<file path="src/rtl/rhythm_pkg.sv">
// Shared types for the rhythm-game note path: lane count, the 4-bit row
// type, the spawner state encoding and a small popcount helper.
package rhythm_pkg;

  localparam int LANES = 4;

  typedef logic [LANES-1:0] row_t;

  typedef enum logic [2:0] {
    ST_IDLE    = 3'd0,
    ST_COUNTIN = 3'd1,
    ST_PLAY    = 3'd2,
    ST_DRAIN   = 3'd3,
    ST_DONE    = 3'd4
  } state_t;

  // Number of lanes set in a row (0..4).
  function automatic logic [2:0] popcount(input row_t row);
    logic [2:0] n;
    n = 3'd0;
    for (int i = 0; i < LANES; i++) begin
      n = n + {2'b00, row[i]};
    end
    return n;
  endfunction

endpackage

</file>
<file path="src/rtl/note_field.sv">
// Scrolling note field: P_ROWS rows of 4 lanes. Row 0 (bits [3:0]) is the
// spawn row, row P_ROWS-1 is the hit line. A shift pushes every row one
// step toward the hit line, drops the old bottom row and loads new_row.
module note_field
  import rhythm_pkg::*;
#(
  parameter int P_ROWS = 8
) (
  input  logic                  clk,
  input  logic                  rst,
  input  logic                  clr,
  input  logic                  shift,
  input  row_t                  new_row,
  output logic [4*P_ROWS-1:0]   field
);

  // Field register: reset/clear wins over shift; holds when not shifting.
  always_ff @(posedge clk) begin
    if (rst || clr) begin
      field <= '0;
    end else if (shift) begin
      field <= {field[4*(P_ROWS-1)-1:0], new_row};
    end
  end

endmodule

</file>
<file path="src/rtl/note_spawner.sv">
// Note spawner for a 4-lane rhythm game. On each beat in PLAY, the LFSR
// word decides whether a row spawns (low nibble < density) and which lanes
// it holds (high nibble, or a one-hot of bits [1:0] when the high nibble is
// zero). Rows scroll through note_field; the bottom row feeds the hit judge.
//
// Optional build macro: NOTE_SPAWNER_MAX2_EN -- when defined, a spawned row
// keeps only its two lowest-index lanes so no row asks for more than two
// simultaneous hits.
//
// Handshake: i_Beat and i_Start are single-cycle strobes with no back
// pressure. i_Start is honoured only in IDLE/DONE and then beats the beat
// in the same cycle; o_Spawn is a one-cycle pulse the cycle after the beat.
// o_State exposes the FSM state for observation.
module note_spawner
  import rhythm_pkg::*;
#(
  parameter int P_ROWS       = 8,
  parameter int P_COUNTIN    = 4,
  parameter int P_SONG_BEATS = 64
) (
  input  logic                  i_Clk,
  input  logic                  i_Rst,
  input  logic [7:0]            i_Rand,
  input  logic                  i_Beat,
  input  logic                  i_Start,
  input  logic [3:0]            i_Density,
  output logic [4*P_ROWS-1:0]   o_Field,
  output logic [3:0]            o_HitRow,
  output logic                  o_Spawn,
  output logic [15:0]           o_NoteCnt,
  output logic                  o_Busy,
  output logic                  o_Done,
  output logic [2:0]            o_State
);

  localparam logic [15:0] L_COUNTIN = 16'(P_COUNTIN);
  localparam logic [15:0] L_SONG    = 16'(P_SONG_BEATS);
  localparam logic [15:0] L_DRAIN   = 16'(P_ROWS);

  state_t      state;
  logic [15:0] beat_cnt;

  logic        start_ok;
  logic        shift_en;
  logic [15:0] cnt_next;
  logic [15:0] limit;
  logic        last_beat;
  logic        spawn_hit;
  row_t        raw_row;
  row_t        cand_row;
  row_t        new_row;
  logic [16:0] cnt_sum;

  // Beat/start qualification and end-of-phase detection.
  always_comb begin
    start_ok = i_Start && ((state == ST_IDLE) || (state == ST_DONE));
    shift_en = i_Beat && ((state == ST_COUNTIN) || (state == ST_PLAY) ||
                          (state == ST_DRAIN));
    cnt_next = beat_cnt + 16'd1;
    limit    = L_COUNTIN;
    case (state)
      ST_COUNTIN: limit = L_COUNTIN;
      ST_PLAY:    limit = L_SONG;
      ST_DRAIN:   limit = L_DRAIN;
      default:    limit = L_COUNTIN;
    endcase
    last_beat = shift_en && (cnt_next == limit);
  end

  // Spawn row selection; only PLAY inserts anything other than an empty row.
  always_comb begin
    spawn_hit = (i_Rand[3:0] < i_Density);
    if (i_Rand[7:4] == 4'd0) begin
      raw_row = row_t'(4'b0001 << i_Rand[1:0]);
    end else begin
      raw_row = i_Rand[7:4];
    end
`ifdef NOTE_SPAWNER_MAX2_EN
    begin
      row_t low1;
      row_t rest;
      row_t low2;
      low1     = raw_row & (~raw_row + 4'd1);
      rest     = raw_row & ~low1;
      low2     = rest & (~rest + 4'd1);
      cand_row = low1 | low2;
    end
`else
    cand_row = raw_row;
`endif
    new_row = ((state == ST_PLAY) && spawn_hit) ? cand_row : 4'd0;
    cnt_sum = {1'b0, o_NoteCnt} + {14'd0, popcount(new_row)};
  end

  // FSM, beat counter and registered status outputs.
  always_ff @(posedge i_Clk) begin
    if (i_Rst) begin
      state     <= ST_IDLE;
      beat_cnt  <= 16'd0;
      o_Spawn   <= 1'b0;
      o_NoteCnt <= 16'd0;
      o_Busy    <= 1'b0;
      o_Done    <= 1'b0;
    end else begin
      o_Spawn <= shift_en && (new_row != 4'd0);
      if (start_ok) begin
        state     <= ST_COUNTIN;
        beat_cnt  <= 16'd0;
        o_NoteCnt <= 16'd0;
        o_Busy    <= 1'b1;
        o_Done    <= 1'b0;
      end else if (shift_en) begin
        o_NoteCnt <= cnt_sum[16] ? 16'hFFFF : cnt_sum[15:0];
        if (last_beat) begin
          beat_cnt <= 16'd0;
          case (state)
            ST_COUNTIN: state <= ST_PLAY;
            ST_PLAY:    state <= ST_DRAIN;
            ST_DRAIN: begin
              state  <= ST_DONE;
              o_Busy <= 1'b0;
              o_Done <= 1'b1;
            end
            default:    state <= ST_IDLE;
          endcase
        end else begin
          beat_cnt <= cnt_next;
        end
      end
    end
  end

  note_field #(.P_ROWS(P_ROWS)) u_field (
    .clk     (i_Clk),
    .rst     (i_Rst),
    .clr     (start_ok),
    .shift   (shift_en),
    .new_row (new_row),
    .field   (o_Field)
  );

  assign o_HitRow = o_Field[4*P_ROWS-1 -: 4];
  assign o_State  = state;

endmodule

</file>
<file path="config.mk">
export PLATFORM = ihp-sg13g2
export DESIGN_NAME = note_spawner
export DESIGN_NICKNAME = d
export VERILOG_FILES = /design/src/rtl/rhythm_pkg.sv /design/src/rtl/note_field.sv /design/src/rtl/note_spawner.sv
export SDC_FILE = /design/constraint.sdc
export NUM_CORES = 1
export LEC_CHECK = 0
export BUFFER_PORTS_ARGS = -buffer_cell sg13g2_buf_4
export CORE_MARGIN = 17
export CORE_UTILIZATION = 57
export DETAILED_ROUTE_END_ITERATION = 6
export PLACE_DENSITY = 0.83
export SLEW_MARGIN = 20
export SYNTH_ARGS = -nofsm -noshare
export SYNTH_HDL_FRONTEND = slang
export SYNTH_HIERARCHICAL = 1
export SYNTH_SLANG_ARGS = --single-unit
</file>
<file path="constraint.sdc">
create_clock -name i_Clk -period 2.2 [get_ports i_Clk]
set_clock_uncertainty 0.15 [all_clocks]
set_input_delay 0.66 -clock i_Clk [delete_from_list [all_inputs] [get_ports i_Clk]]
set_output_delay 0.66 -clock i_Clk [all_outputs]
set_load 0.05 [all_outputs]
</file>
[Word level (Yosys, flattened, before mapping)]
Index checks and enable logic that the tools add are counted.
Word-level totals
  register bits: 70
  input bits: 16
  output and inout port bits: 58
  word-level logic and storage cells: 53
Cells by class
  $add $sub $neg: 5
  order comparisons: 1
  equal/unequal tests: 5
  shift operators: 1
  mux-type cells: 13
  reduce and logical (&&, ||, !) cells: 20
Operators with widths (count)
  16-bit 2-to-1 mux: 2
  16-bit by 3-bit adder with 17-bit output: 1
  16-bit by 1-bit adder with 16-bit output, second input constant: 1
  16-bit equality test: 1
  7-bit case mux with 2 select lines: 1
  3-bit case mux with 3 select lines: 1
  4-bit 2-to-1 mux: 2
  1-bit 2-to-1 mux: 7
  3-bit by 2-bit equality test with 1-bit output, second input constant: 2
  3-bit AND reduction: 2
  2-bit nonzero test: 3
  1-bit logical AND: 5
  4-bit logical NOT: 1
  1-bit logical OR: 4
  4-bit less-than comparator: 1
  2-bit AND reduction: 2
  4-bit nonzero test: 1
  1-bit by 2-bit left shift with 4-bit output, first input constant: 1
  2-bit by 1-bit adder with 3-bit output: 1
  3-bit by 1-bit adder with 3-bit output: 1
  3-bit by 1-bit equality test with 1-bit output, second input constant: 1
  3-bit equality test, second input constant: 1
  3-bit logical NOT: 1
  1-bit by 1-bit adder with 2-bit output: 1
  2-bit OR reduction: 1

[Longest topological paths before layout]
Gate-level depths: netlist of the first run.
  word-level depth: 8
  depth in mapped cells: 8
  gate-level depth less buffers: 7

[Modules after synthesis]
The synthesis of the first run kept the hierarchy.
By module, submodules not included
  note_spawner: instances 1, cells each 329, area each 4746.5 um^2, seq. area each 1861.6 um^2
  note_field: instances 1, cells each 141, area each 2814.1 um^2, seq. area each 1567.6 um^2

[Least setup slack after synthesis of the first run]
OpenSTA, ideal clock, no wires.
  kind: input to register
  start point: input port i_Rand[6]
  end point: register o_NoteCnt[13]
  library setup time: 118 ps
  arrival: 1603 ps
  required time: 1932 ps
  slack: 330 ps
  stages: 8
  buffers on the path: 2
  path through: buf_8 xnor2_1 xnor2_1 and4_1 or4_2 buf_8 a21o_1 and3_1
Between the ends
  cells in the longest elaborated chain, start to end: 8
Ends and longest elaborated chain
  from (decl): line note_spawner.sv:23  | input logic [7:0] i_Rand,
  4-bit logical NOT: line note_spawner.sv:73  | if (i_Rand[7:4] == 4'd0) begin
  4-bit 2-to-1 mux *: line note_spawner.sv:73
  4-bit 2-to-1 mux *: line note_spawner.sv:91  | new_row = ((state == ST_PLAY) && spawn_hit) ? cand_row : 4'd0;
  1-bit by 1-bit adder with 2-bit output: line rhythm_pkg.sv:22  | n = n + {2'b00, row[i]};
  2-bit by 1-bit adder with 3-bit output: line rhythm_pkg.sv:22
  3-bit by 1-bit adder with 3-bit output *: line rhythm_pkg.sv:22
  16-bit by 3-bit adder with 17-bit output *: line note_spawner.sv:92  | cnt_sum = {1'b0, o_NoteCnt} + {14'd0, popcount(new_row)};
  16-bit 2-to-1 mux *: line note_spawner.sv:113  | o_NoteCnt <= cnt_sum[16] ? 16'hFFFF : cnt_sum[15:0];
  to (signal assigned): line note_spawner.sv:113
  to (decl): line note_spawner.sv:30  | output logic [15:0] o_NoteCnt,
Every way passes the cells marked *; elsewhere a longest branch is shown, timed or not.
A chain may end at the register's enable or synchronous reset.

[Worst setup path in the final report of the first run]
  start point: input port i_Rand[0]
  end point: register o_NoteCnt[5]
Between the ends
  cells in the longest elaborated chain, start to end: 8
  elaborated cells on any way between the ends: 10
  classes of those cells: 4 x add/sub; 1 x order compare; 1 x shift; 3 x mux; 1 x reduce/logical
Ends and longest elaborated chain (line)
  4-bit less-than comparator / 1-bit by 2-bit left shift with 4-bit output (equally long branches): note_spawner.sv:72, note_spawner.sv:74
  1-bit logical AND / 4-bit 2-to-1 mux (equally long branches): note_spawner.sv:91, note_spawner.sv:73
  4-bit 2-to-1 mux *: note_spawner.sv:91
  1-bit by 1-bit adder with 2-bit output: rhythm_pkg.sv:22
  2-bit by 1-bit adder with 3-bit output: rhythm_pkg.sv:22
  3-bit by 1-bit adder with 3-bit output *: rhythm_pkg.sv:22
  16-bit by 3-bit adder with 17-bit output *: note_spawner.sv:92
  16-bit 2-to-1 mux *: note_spawner.sv:113
Marks and branches as above.

==> impl_summary.log, run 1 <==
[metrics] result of the run: finished, violations left
[metrics] violations in the final reports: fanout limit
[metrics] antenna violations before repair: 0
[metrics] Vert. Die Dim: 149 µm
[metrics] biggest cell delay along the critical path: 350 ps
[metrics] CTS sink cnt: 70
[metrics] max-cap check violation count: 0
[metrics] YS warnings: 4
[metrics] setup repair after global routing missed its margin: false
[metrics] total area of multi-input combinational cells: 3560 µm²
[metrics] time the final worst path needs with I/O delays and setup: 1810 ps
[metrics] Routed WL per cell: 21.8 µm
[metrics] share of the clock period used by the worst path: 82.3%
[metrics] fill cell instance count of the final layout: 556
[metrics] vias in the first global route: 3711
[metrics] CORE AREA: 12600 µm²
[metrics] maximum clock insertion buffer count: 2
[metrics] level count of the clock H-tree: 4
[metrics] number of distinct library cell variants in the gate-level netlist after synthesis: 38
[metrics] total power density per cell area: 297 nW/µm²
[metrics] number of standard cells after synthesis: 470
[metrics] DRC Markers: 0
[metrics] leakage power total: 259 nW
[metrics] via count of the routed design: 3766
[metrics] Critical Path Sink: o_NoteCnt[5]
[metrics] count of inserted tapcells: 0
[metrics] critical path depth: 8
[metrics] leading cell type in the layout, fill and taps excluded: sg13g2_buf_4
[metrics] global-route wire length before repair: 23000 µm
[metrics] critical path launch point type: input pin
[metrics] buffers inserted during post-CTS setup optimization: 0
[metrics] ANT nets after route: 0
[metrics] Clk pin slew, worst setup/hold paths: 30 ps
[metrics] maximum number of pins on one net before global-route repair: 17
[metrics] Resized cells post-CTS: 0
[metrics] worst r2r src: o_State[1]
[metrics] mapped cell area: 7560 µm²
[metrics] post-synth top area cell: sg13g2_dfrbpq_1
[metrics] leading cell types in the layout, fill and taps excluded: sg13g2_buf_4, sg13g2_dfrbpq_1, sg13g2_tiehi
[metrics] Tightest Hold Check Type: reg -> reg
[metrics] number of CTS-inserted buffers: 17
[metrics] Root Buffer Master: sg13g2_buf_4
[metrics] Power, Total: 2.78 mW
[metrics] I/O Pins: 74
[metrics] Hold Slack: 147 ps
[metrics] headroom to the max-slew limit: 85.3%
[metrics] pins over their fanout limit: 1
[metrics] Setup CP Type: in -> reg
[metrics] final setup violating endpoints: 0
[metrics] floorplan row count: 29
[metrics] peak fanout along the critical path: 8
[metrics] final RePlAce weighted congestion: 0.500
[metrics] fin nets: 653
[metrics] Seq. cell area: 3430 µm²
[metrics] proportion of synthesized chip area in sequential cells: 45.4%
[metrics] via density per instance: 5.84
[metrics] ranking of synthesized cells by area: sg13g2_dfrbpq_1, sg13g2_a21oi_2, sg13g2_nand2_1
[metrics] Reg-to-Reg End: o_NoteCnt[5]
[metrics] launch point of the critical path: i_Rand[0]
[metrics] most common flop cell mapped by yosys: sg13g2_dfrbpq_1
[metrics] Setup crit end kind: flop
[metrics] total global routing overflow: 0
[metrics] number of design-rule violations left by the first detailed-router iteration: 280
[metrics] arrival time of the worst setup path: 1850 ps
[metrics] flip-flop and latch count after synthesis: 70
[metrics] Max stage delay cell, worst path: sg13g2_nor4_2
[metrics] final total negative setup slack: 0 ps
[metrics] # diodes: 0
[metrics] Final Hold Vio Count: 0
[metrics] drt pass-1 iters: 5
[metrics] wire length on Metal2: 7770 µm
[metrics] Post-Route Utilization: 74.5%
[metrics] die span in x: 149 µm
[metrics] global routing usage summed across all routing layers: 8.98%
[metrics] number of buffers and inverters on the critical path: 2
[metrics] TritonCTS clock tree: built
[metrics] data required time at the worst endpoint: 2240 ps
[metrics] layout cell share with drive strength beyond 1: 20.3%
[metrics] number of buffers inserted by port buffering: 73
[metrics] number of hold buffers added after cts: 0
[metrics] slack of the worst reg-to-reg path: 520 ps
[metrics] final HPWL from detailed placement: 11100 µm
[metrics] area share of the largest cell type after synthesis: 45.4%
[metrics] synthesized area per cell: 16.1 µm²
[metrics] cell mode on critical path: sg13g2_nand3_1
[metrics] maximum vdd ir drop: 0.0150 V
[metrics] routed length on Metal3: 5730 µm
[metrics] Die ar.: 22300 µm²
[metrics] initial cell density of the core: 60.1%
[metrics] clock latency reported for the late side of the worst-skew pair: 330 ps
[metrics] Slew @ Worst Pin: 370 ps
[metrics] total wire length after detailed routing: 14100 µm
[metrics] number of cells on the worst reg-to-reg path: 6
[metrics] max-slew violations: 0
[metrics] detailed-routed wire length on Metal4: 558 µm
[metrics] crit-path leading delay family: simple AND/OR/NAND/NOR gates
[metrics] cells along the critical path: buf_4, nand3b_1, nand3_1, a21oi_1, nor4_2, buf_1, nand3_1, a221oi_1
[metrics] Area growth syn-to-layout: 23.9%
[metrics] f_max: 552 MHz
## worst min path at each step
stage | startpoint | to | slack (ps) | cells past startpoint
floorplan | beat_cnt[5] | beat_cnt[5] | 170 | 2
global placement | o_Done | o_Done | 140 | 2
detailed placement | o_Done | o_Done | 140 | 2
CTS | o_Done | o_Done | 150 | 2
global route | o_Done | o_Done | 170 | 2
finish | o_Done | o_Done | 150 | 2
## tightest hold or removal path, cell delays in order (launching register included)
cell and delay, ps:
sg13g2_dfrbpq_1 180, sg13g2_inv_1 30, sg13g2_a21oi_1 50
## per-layer routing
metal   part of all wire [%]  track usage [%]
Metal5                 0.043                0
Metal4                   4.0            0.144
Metal3                    41             12.8
Metal2                    55             24.3
## final cells by class
cell class,count,share of cell area [%]
clock inverter,10,0.581
multi-input combinational,350,38.0
tie,70,5.43
sequential,70,36.6
timing repair buffer,104,13.7
inverter,24,1.41
clock buffer,17,4.19
## sequential cells by signal, summed over array words and instances, names as in the netlist
name and cells:
beat_cnt 16, o_Busy 1, o_Done 1, o_NoteCnt 16, o_Spawn 1, o_State 3, u_field/field 32
## power by group
| group | internal (mW) | switching (mW) |
|---|---|---|
| clock | 0.561 | 0.355 |
| combinational | 0.0511 | 0.0883 |
| sequential | 1.72 | 0.00314 |
## cells by family after synthesis
group | share of synthesized area [%]
flops | 45.4
other cells | 0.192
compound gates | 14.4
xor+xnor | 3.65
simple gates | 28.1
mux | 0.960
buf+inv | 7.34
## synth_stat cells, types with 11 or more instances
library cell     number
sg13g2_o21ai_1       14
sg13g2_nand2b_1      36
sg13g2_nor2_1        41
sg13g2_nand3_1       24
sg13g2_and2_1        11
sg13g2_dfrbpq_1      70
sg13g2_a221oi_1      12
sg13g2_nor3_1        12
sg13g2_inv_1         23
sg13g2_a21oi_2       30
sg13g2_xor2_1        11
sg13g2_a21oi_1       28
sg13g2_nand2_1       59
sg13g2_nand4_1       14
## through the flow
step,area [µm²],std cells,setup WS (ps)
after floorplan,8050,538,330
after global placement,8920,618,146
after detailed placement,8920,618,104
after CTS,9360,645,448
after global routing,9360,645,301
final,9360,645,389
Note: power is estimated with default switching activity, not from simulation.
==> run 2, diff against run 1 <==
--- a/config.mk
+++ b/config.mk
@@ -7,9 +7,9 @@
 export LEC_CHECK = 0
 export BUFFER_PORTS_ARGS = -buffer_cell sg13g2_buf_4
 export CORE_MARGIN = 17
-export CORE_UTILIZATION = 57
+export CORE_UTILIZATION = 52
 export DETAILED_ROUTE_END_ITERATION = 6
-export PLACE_DENSITY = 0.83
+export PLACE_DENSITY = 0.79
 export SLEW_MARGIN = 20
 export SYNTH_ARGS = -nofsm -noshare
 export SYNTH_HDL_FRONTEND = slang
==> constraint.sdc (replaced) <==
create_clock -name i_Clk -period 1.5 [get_ports i_Clk]
set_clock_uncertainty 0.15 [all_clocks]
set_input_delay 0.45 -clock i_Clk [delete_from_list [all_inputs] [get_ports i_Clk]]
set_output_delay 0.45 -clock i_Clk [all_outputs]
set_load 0.05 [all_outputs]
==> impl_summary.log, run 2 (synthesis results as in run 1) <==
[metrics] leakage power total: 313 nW
[metrics] # diodes: 0
[metrics] data required time at the worst endpoint: 1550 ps
[metrics] clock latency reported for the late side of the worst-skew pair: 340 ps
[metrics] Root Buffer Master: sg13g2_buf_4
[metrics] total wire length after detailed routing: 14900 µm
[metrics] global routing usage summed across all routing layers: 8.55%
[metrics] violations in the final reports: fanout limit
[metrics] final HPWL from detailed placement: 11600 µm
[metrics] Power, Total: 4.20 mW
[metrics] CORE AREA: 14100 µm²
[metrics] count of inserted tapcells: 0
[metrics] total area of multi-input combinational cells: 3630 µm²
[metrics] leading cell types in the layout, fill and taps excluded: sg13g2_buf_1, sg13g2_buf_4, sg13g2_tiehi
[metrics] ANT nets after route: 0
[metrics] CTS sink cnt: 70
[metrics] number of CTS-inserted buffers: 17
[metrics] maximum number of pins on one net before global-route repair: 17
[metrics] Metal2 demand-to-capacity share in global routing: 22.7%
[metrics] maximum vdd ir drop: 0.00944 V
[metrics] layout cell share with drive strength beyond 1: 23.8%
[metrics] Slew @ Worst Pin: 265 ps
[metrics] max-cap check violation count: 0
[metrics] I/O Pins: 74
[metrics] Largest register FFs: 32
[metrics] headroom to the max-slew limit: 89.4%
[metrics] worst hold path startpoint: i_Rst
[metrics] Die ar.: 23900 µm²
[metrics] Clk pin slew, worst setup/hold paths: 30 ps
[metrics] arrival time of the worst setup path: 1490 ps
[metrics] Max stage delay cell, worst path: sg13g2_dfrbpq_1
[metrics] cells along the critical path: and4_1, nand4_1, buf_2, nor3_2, inv_1, and3_1, a221oi_1
[metrics] fill cell instance count of the final layout: 653
[metrics] final setup margin: 58.9 ps
[metrics] Setup crit end kind: flop
[metrics] antenna violations before repair: 0
[metrics] result of the run: finished, violations left
[metrics] drt pass-1 iters: 4
[metrics] DRC Markers: 0
[metrics] crit-path leading delay family: simple AND/OR/NAND/NOR gates
[metrics] Metal3 Usage GRT: 12.7%
[metrics] f_max: 694 MHz
[metrics] via density per instance: 5.47
[metrics] peak fanout along the critical path: 5
[metrics] number of design-rule violations left by the first detailed-router iteration: 266
[metrics] grt peak-use layer: Metal2
[metrics] via count of the routed design: 3924
[metrics] critical path launch point type: flop
[metrics] TritonCTS clock tree: built
[metrics] number of hold buffers added after cts: 0
[metrics] Setup CP Type: reg -> reg
[metrics] global-route Metal4 utilization: 0%
[metrics] Tightest Hold Check Type: in -> reg
[metrics] registers with the most flip-flops: u_field/field (32), beat_cnt (16), o_NoteCnt (16)
[metrics] number of buffers inserted by port buffering: 73
[metrics] Seq. cell area: 3440 µm²
[metrics] total power density per cell area: 416 nW/µm²
[metrics] global-route wire length before repair: 23900 µm
[metrics] number of buffers and inverters on the critical path: 2
[metrics] initial cell density of the core: 53.8%
[metrics] Final Hold Vio Count: 0
[metrics] time the final worst path needs with I/O delays and setup: 1440 ps
[metrics] max-slew violations: 0
[metrics] biggest cell delay along the critical path: 230 ps
[metrics] launch point of the critical path: o_NoteCnt[6]
[metrics] Biggest register: u_field/field
[metrics] maximum clock insertion buffer count: 2
[metrics] final RePlAce weighted congestion: 0.522
[metrics] setup slack after placement: -248 ps
[metrics] total global routing overflow: 0
[metrics] Vert. Die Dim: 155 µm
[metrics] share of the clock period used by the worst path: 96.1%
[metrics] worst r2r src: o_NoteCnt[6]
[metrics] pins over their fanout limit: 1
[metrics] die span in x: 155 µm
[metrics] vias in the first global route: 3844
[metrics] Routed WL per cell: 20.7 µm
[metrics] floorplan row count: 31
[metrics] final setup violating endpoints: 0
[metrics] level count of the clock H-tree: 4
[metrics] Area growth syn-to-layout: 33.7%
[metrics] fin nets: 721
[metrics] leading cell type in the layout, fill and taps excluded: sg13g2_buf_1
## run 2: cell types whose count changed in the layout (fill, tap and decap cells not counted), sizes merged
cell	previous run	this run
buf	121	194
## run 2: worst paths after layout
path / end / slack [ps] / cells after the start
max: o_NoteCnt[5] / 60 / 7
min: o_Busy / 110 / 2
max reg2reg: o_NoteCnt[5] / 60 / 7
min reg2reg: o_Done / 150 / 2
## run 2: layer usage
metal,wire length (µm),vias up
Metal1,-,2077
Metal2,8120,1735
Metal3,6220,110
Metal4,503,2
Metal5,33,-
## run 2: through the flow
step	util, %	cell area (µm²)	hold WS (ps)	TNS [ps]	instances
6_report	71.9	10100	112	0	718
5_1_grt	71.9	10100	96.6	-173	718
4_1_cts	71.0	9980	102	0	712
3_5_place_dp	67.5	9490	145	-7290	680
3_3_place_gp	67.5	9490	136	-6590	680
2_1_floorplan	-	8100	167	-1010	538
## run 2: report_power, final
part / switching (mW) / total (mW) / internal [mW]
sequential: 0.00274 / 2.53 / 2.53
combinational: 0.142 / 0.248 / 0.106
clock: 0.558 / 1.42 / 0.861
total: 0.702 / 4.20 / 3.50
## run 2: layout make-up
| cell class | instances | area share [%] |
|---|---|---|
| flip-flops and latches | 70 | 34.1 |
| inverters | 24 | 1.36 |
| clock inverters | 10 | 0.539 |
| multi-input cells | 350 | 35.9 |
| clock buffers | 22 | 4.24 |
| tie cells | 70 | 5.03 |
| repair buffers | 172 | 18.9 |
## run 2: repair_timing
item,CTS,global route
setup buffers,0,6
endpoints found under the setup margin,2,24
pin swaps,0,9
resized for setup,1,18
cloned,0,0
==> run 3, diff against run 2 <==
==> constraint.sdc (replaced) <==
create_clock -name i_Clk -period 1.3 [get_ports i_Clk]
set_clock_uncertainty 0.15 [all_clocks]
set_input_delay 0.39 -clock i_Clk [delete_from_list [all_inputs] [get_ports i_Clk]]
set_output_delay 0.39 -clock i_Clk [all_outputs]
set_load 0.05 [all_outputs]
==> impl_summary.log, run 3 (synthesis results as in run 1) <==
[metrics] final RePlAce weighted congestion: 0.508
[metrics] fill cell instance count of the final layout: 436
[metrics] peak fanout along the critical path: 5
[metrics] violations in the final reports: fanout limit, setup timing
[metrics] leading cell type in the layout, fill and taps excluded: sg13g2_buf_1
[metrics] max-slew violations: 0
[metrics] Placed Area: 9890 µm²
[metrics] antenna violations before repair: 0
[metrics] Tightest Hold Check Type: in -> reg
[metrics] headroom to the max-slew limit: 88.3%
[metrics] max-cap check violation count: 0
[metrics] total global routing overflow: 0
[metrics] f_max: 637 MHz
[metrics] count of inserted tapcells: 0
[metrics] fin nets: 799
[metrics] number of CTS-inserted buffers: 17
[metrics] Hold Slack: 56.0 ps
[metrics] Vert. Die Dim: 155 µm
[metrics] Setup CP Type: reg -> reg
[metrics] result of the run: finished, violations left
[metrics] final HPWL from detailed placement: 12500 µm
[metrics] Root Buffer Master: sg13g2_buf_4
[metrics] final total negative setup slack: -5720 ps
[metrics] initial cell density of the core: 53.8%
[metrics] non-filler cells in the finished layout: 796
[metrics] maximum clock insertion buffer count: 2
[metrics] die span in x: 155 µm
[metrics] Die ar.: 23900 µm²
[metrics] share of the clock period used by the worst path: 121%
[metrics] TritonCTS clock tree: built
[metrics] global-route wire length before repair: 27100 µm
[metrics] layout cell share with drive strength beyond 1: 36.2%
[metrics] Area growth syn-to-layout: 55.7%
[metrics] data required time at the worst endpoint: 1360 ps
[metrics] leakage power total: 274 nW
[metrics] drt pass-1 iters: 5
[metrics] total power density per cell area: 421 nW/µm²
[metrics] Setup crit end kind: flop
[metrics] total wire length after detailed routing: 19300 µm
[metrics] floorplan row count: 31
[metrics] via density per instance: 5.85
[metrics] leading cell types in the layout, fill and taps excluded: sg13g2_buf_1, sg13g2_buf_8, sg13g2_tiehi
[metrics] CTS sink cnt: 70
[metrics] Largest register FFs: 32
[metrics] I/O Pins: 74
[metrics] pins over their fanout limit: 1
[metrics] Slew @ Worst Pin: 294 ps
[metrics] Clk pin slew, worst setup/hold paths: 30 ps
[metrics] number of design-rule violations left by the first detailed-router iteration: 453
[metrics] time the final worst path needs with I/O delays and setup: 1570 ps
[metrics] registers with the most flip-flops: u_field/field (32), beat_cnt (16), o_NoteCnt (16)
[metrics] via count of the routed design: 4655
[metrics] setup repair after global routing missed its margin: true
[metrics] level count of the clock H-tree: 4
[metrics] # diodes: 0
[metrics] arrival time of the worst setup path: 1630 ps
[metrics] Biggest register: u_field/field
[metrics] maximum number of pins on one net before global-route repair: 17
[metrics] critical path launch point type: flop
[metrics] final setup violating endpoints: 39
[metrics] clock latency reported for the late side of the worst-skew pair: 340 ps
[metrics] vias in the first global route: 4285
[metrics] final setup margin: -271 ps
[metrics] Final Hold Vio Count: 0
[metrics] maximum vdd ir drop: 0.00720 V
[metrics] Power, Total: 4.96 mW
[metrics] Routed WL per cell: 24.2 µm
[metrics] DRC Markers: 0
[metrics] final instance area: 11800 µm²
[metrics] CORE AREA: 14100 µm²
[metrics] number of buffers inserted by port buffering: 73
[metrics] ANT nets after route: 0
[metrics] number of hold buffers added after cts: 0
[metrics] global routing usage summed across all routing layers: 9.75%
[metrics] number of placed instances with taps included: 722
run 3: cell types whose count changed in the layout (fill, tap and decap cells not counted), sizes merged:
cell,before,now
buf,194,272
run 3: cell type report:
type | count | area [µm²] | area share [%]
multi-input cells | 350 | 3840 | 32.7
flip-flops and latches | 70 | 3470 | 29.4
repair buffers | 250 | 3330 | 28.3
tie cells | 70 | 508 | 4.32
clock buffers | 22 | 428 | 3.64
inverters | 24 | 140 | 1.19
clock inverters | 10 | 54.4 | 0.463
run 3: report_power, final:
group          total [mW]  switching (mW)  internal [mW]
logic               0.387           0.199          0.188
registers            2.92         0.00335           2.92
clock network        1.65           0.652          0.994
run 3: final timing paths:
kind | startpoint | to | slack [ps] | depth (start not counted)
max | o_State[0] | o_State[1] | -270 | 10
min | i_Rst | o_State[0] | 60 | 2
max reg2reg | o_State[0] | o_State[1] | -270 | 10
min reg2reg | u_field/field[25] | u_field/field[29] | 160 | 2
run 3: layer usage:
| layer | vias to the layer above | global-route usage (%) | wire (µm) |
|---|---|---|---|
| Metal1 | 2233 | - | - |
| Metal2 | 2124 | 26.7 | 10400 |
| Metal3 | 292 | 13.6 | 7270 |
| Metal4 | 6 | 0.229 | 1580 |
| Metal5 | - | 0 | 28 |
run 3: stage by stage:
step,util [%],worst slack (ps)
final,83.7,-271
after CTS,77.9,-109
after global routing,83.7,-363
after global placement,70.3,-361
after floorplan,-,-260
after detailed placement,70.3,-422
run 3: repair_timing:
action / in CTS / in global routing
setup endpoints to repair: 62 / 70
pin swaps: 50 / 68
setup buffers: 28 / 21
gates resized for setup: 70 / 112
run 3: worst max-delay path, cell delays in order (launching register included):
cell,delay [ps]
sg13g2_dfrbpq_2,200
sg13g2_buf_1,110
sg13g2_inv_1,80
sg13g2_buf_2,110
sg13g2_nand4_1,200
sg13g2_a21oi_2,150
sg13g2_buf_1,100
sg13g2_buf_1,90
sg13g2_o21ai_1,80
sg13g2_o21ai_1,100
sg13g2_a21oi_1,80
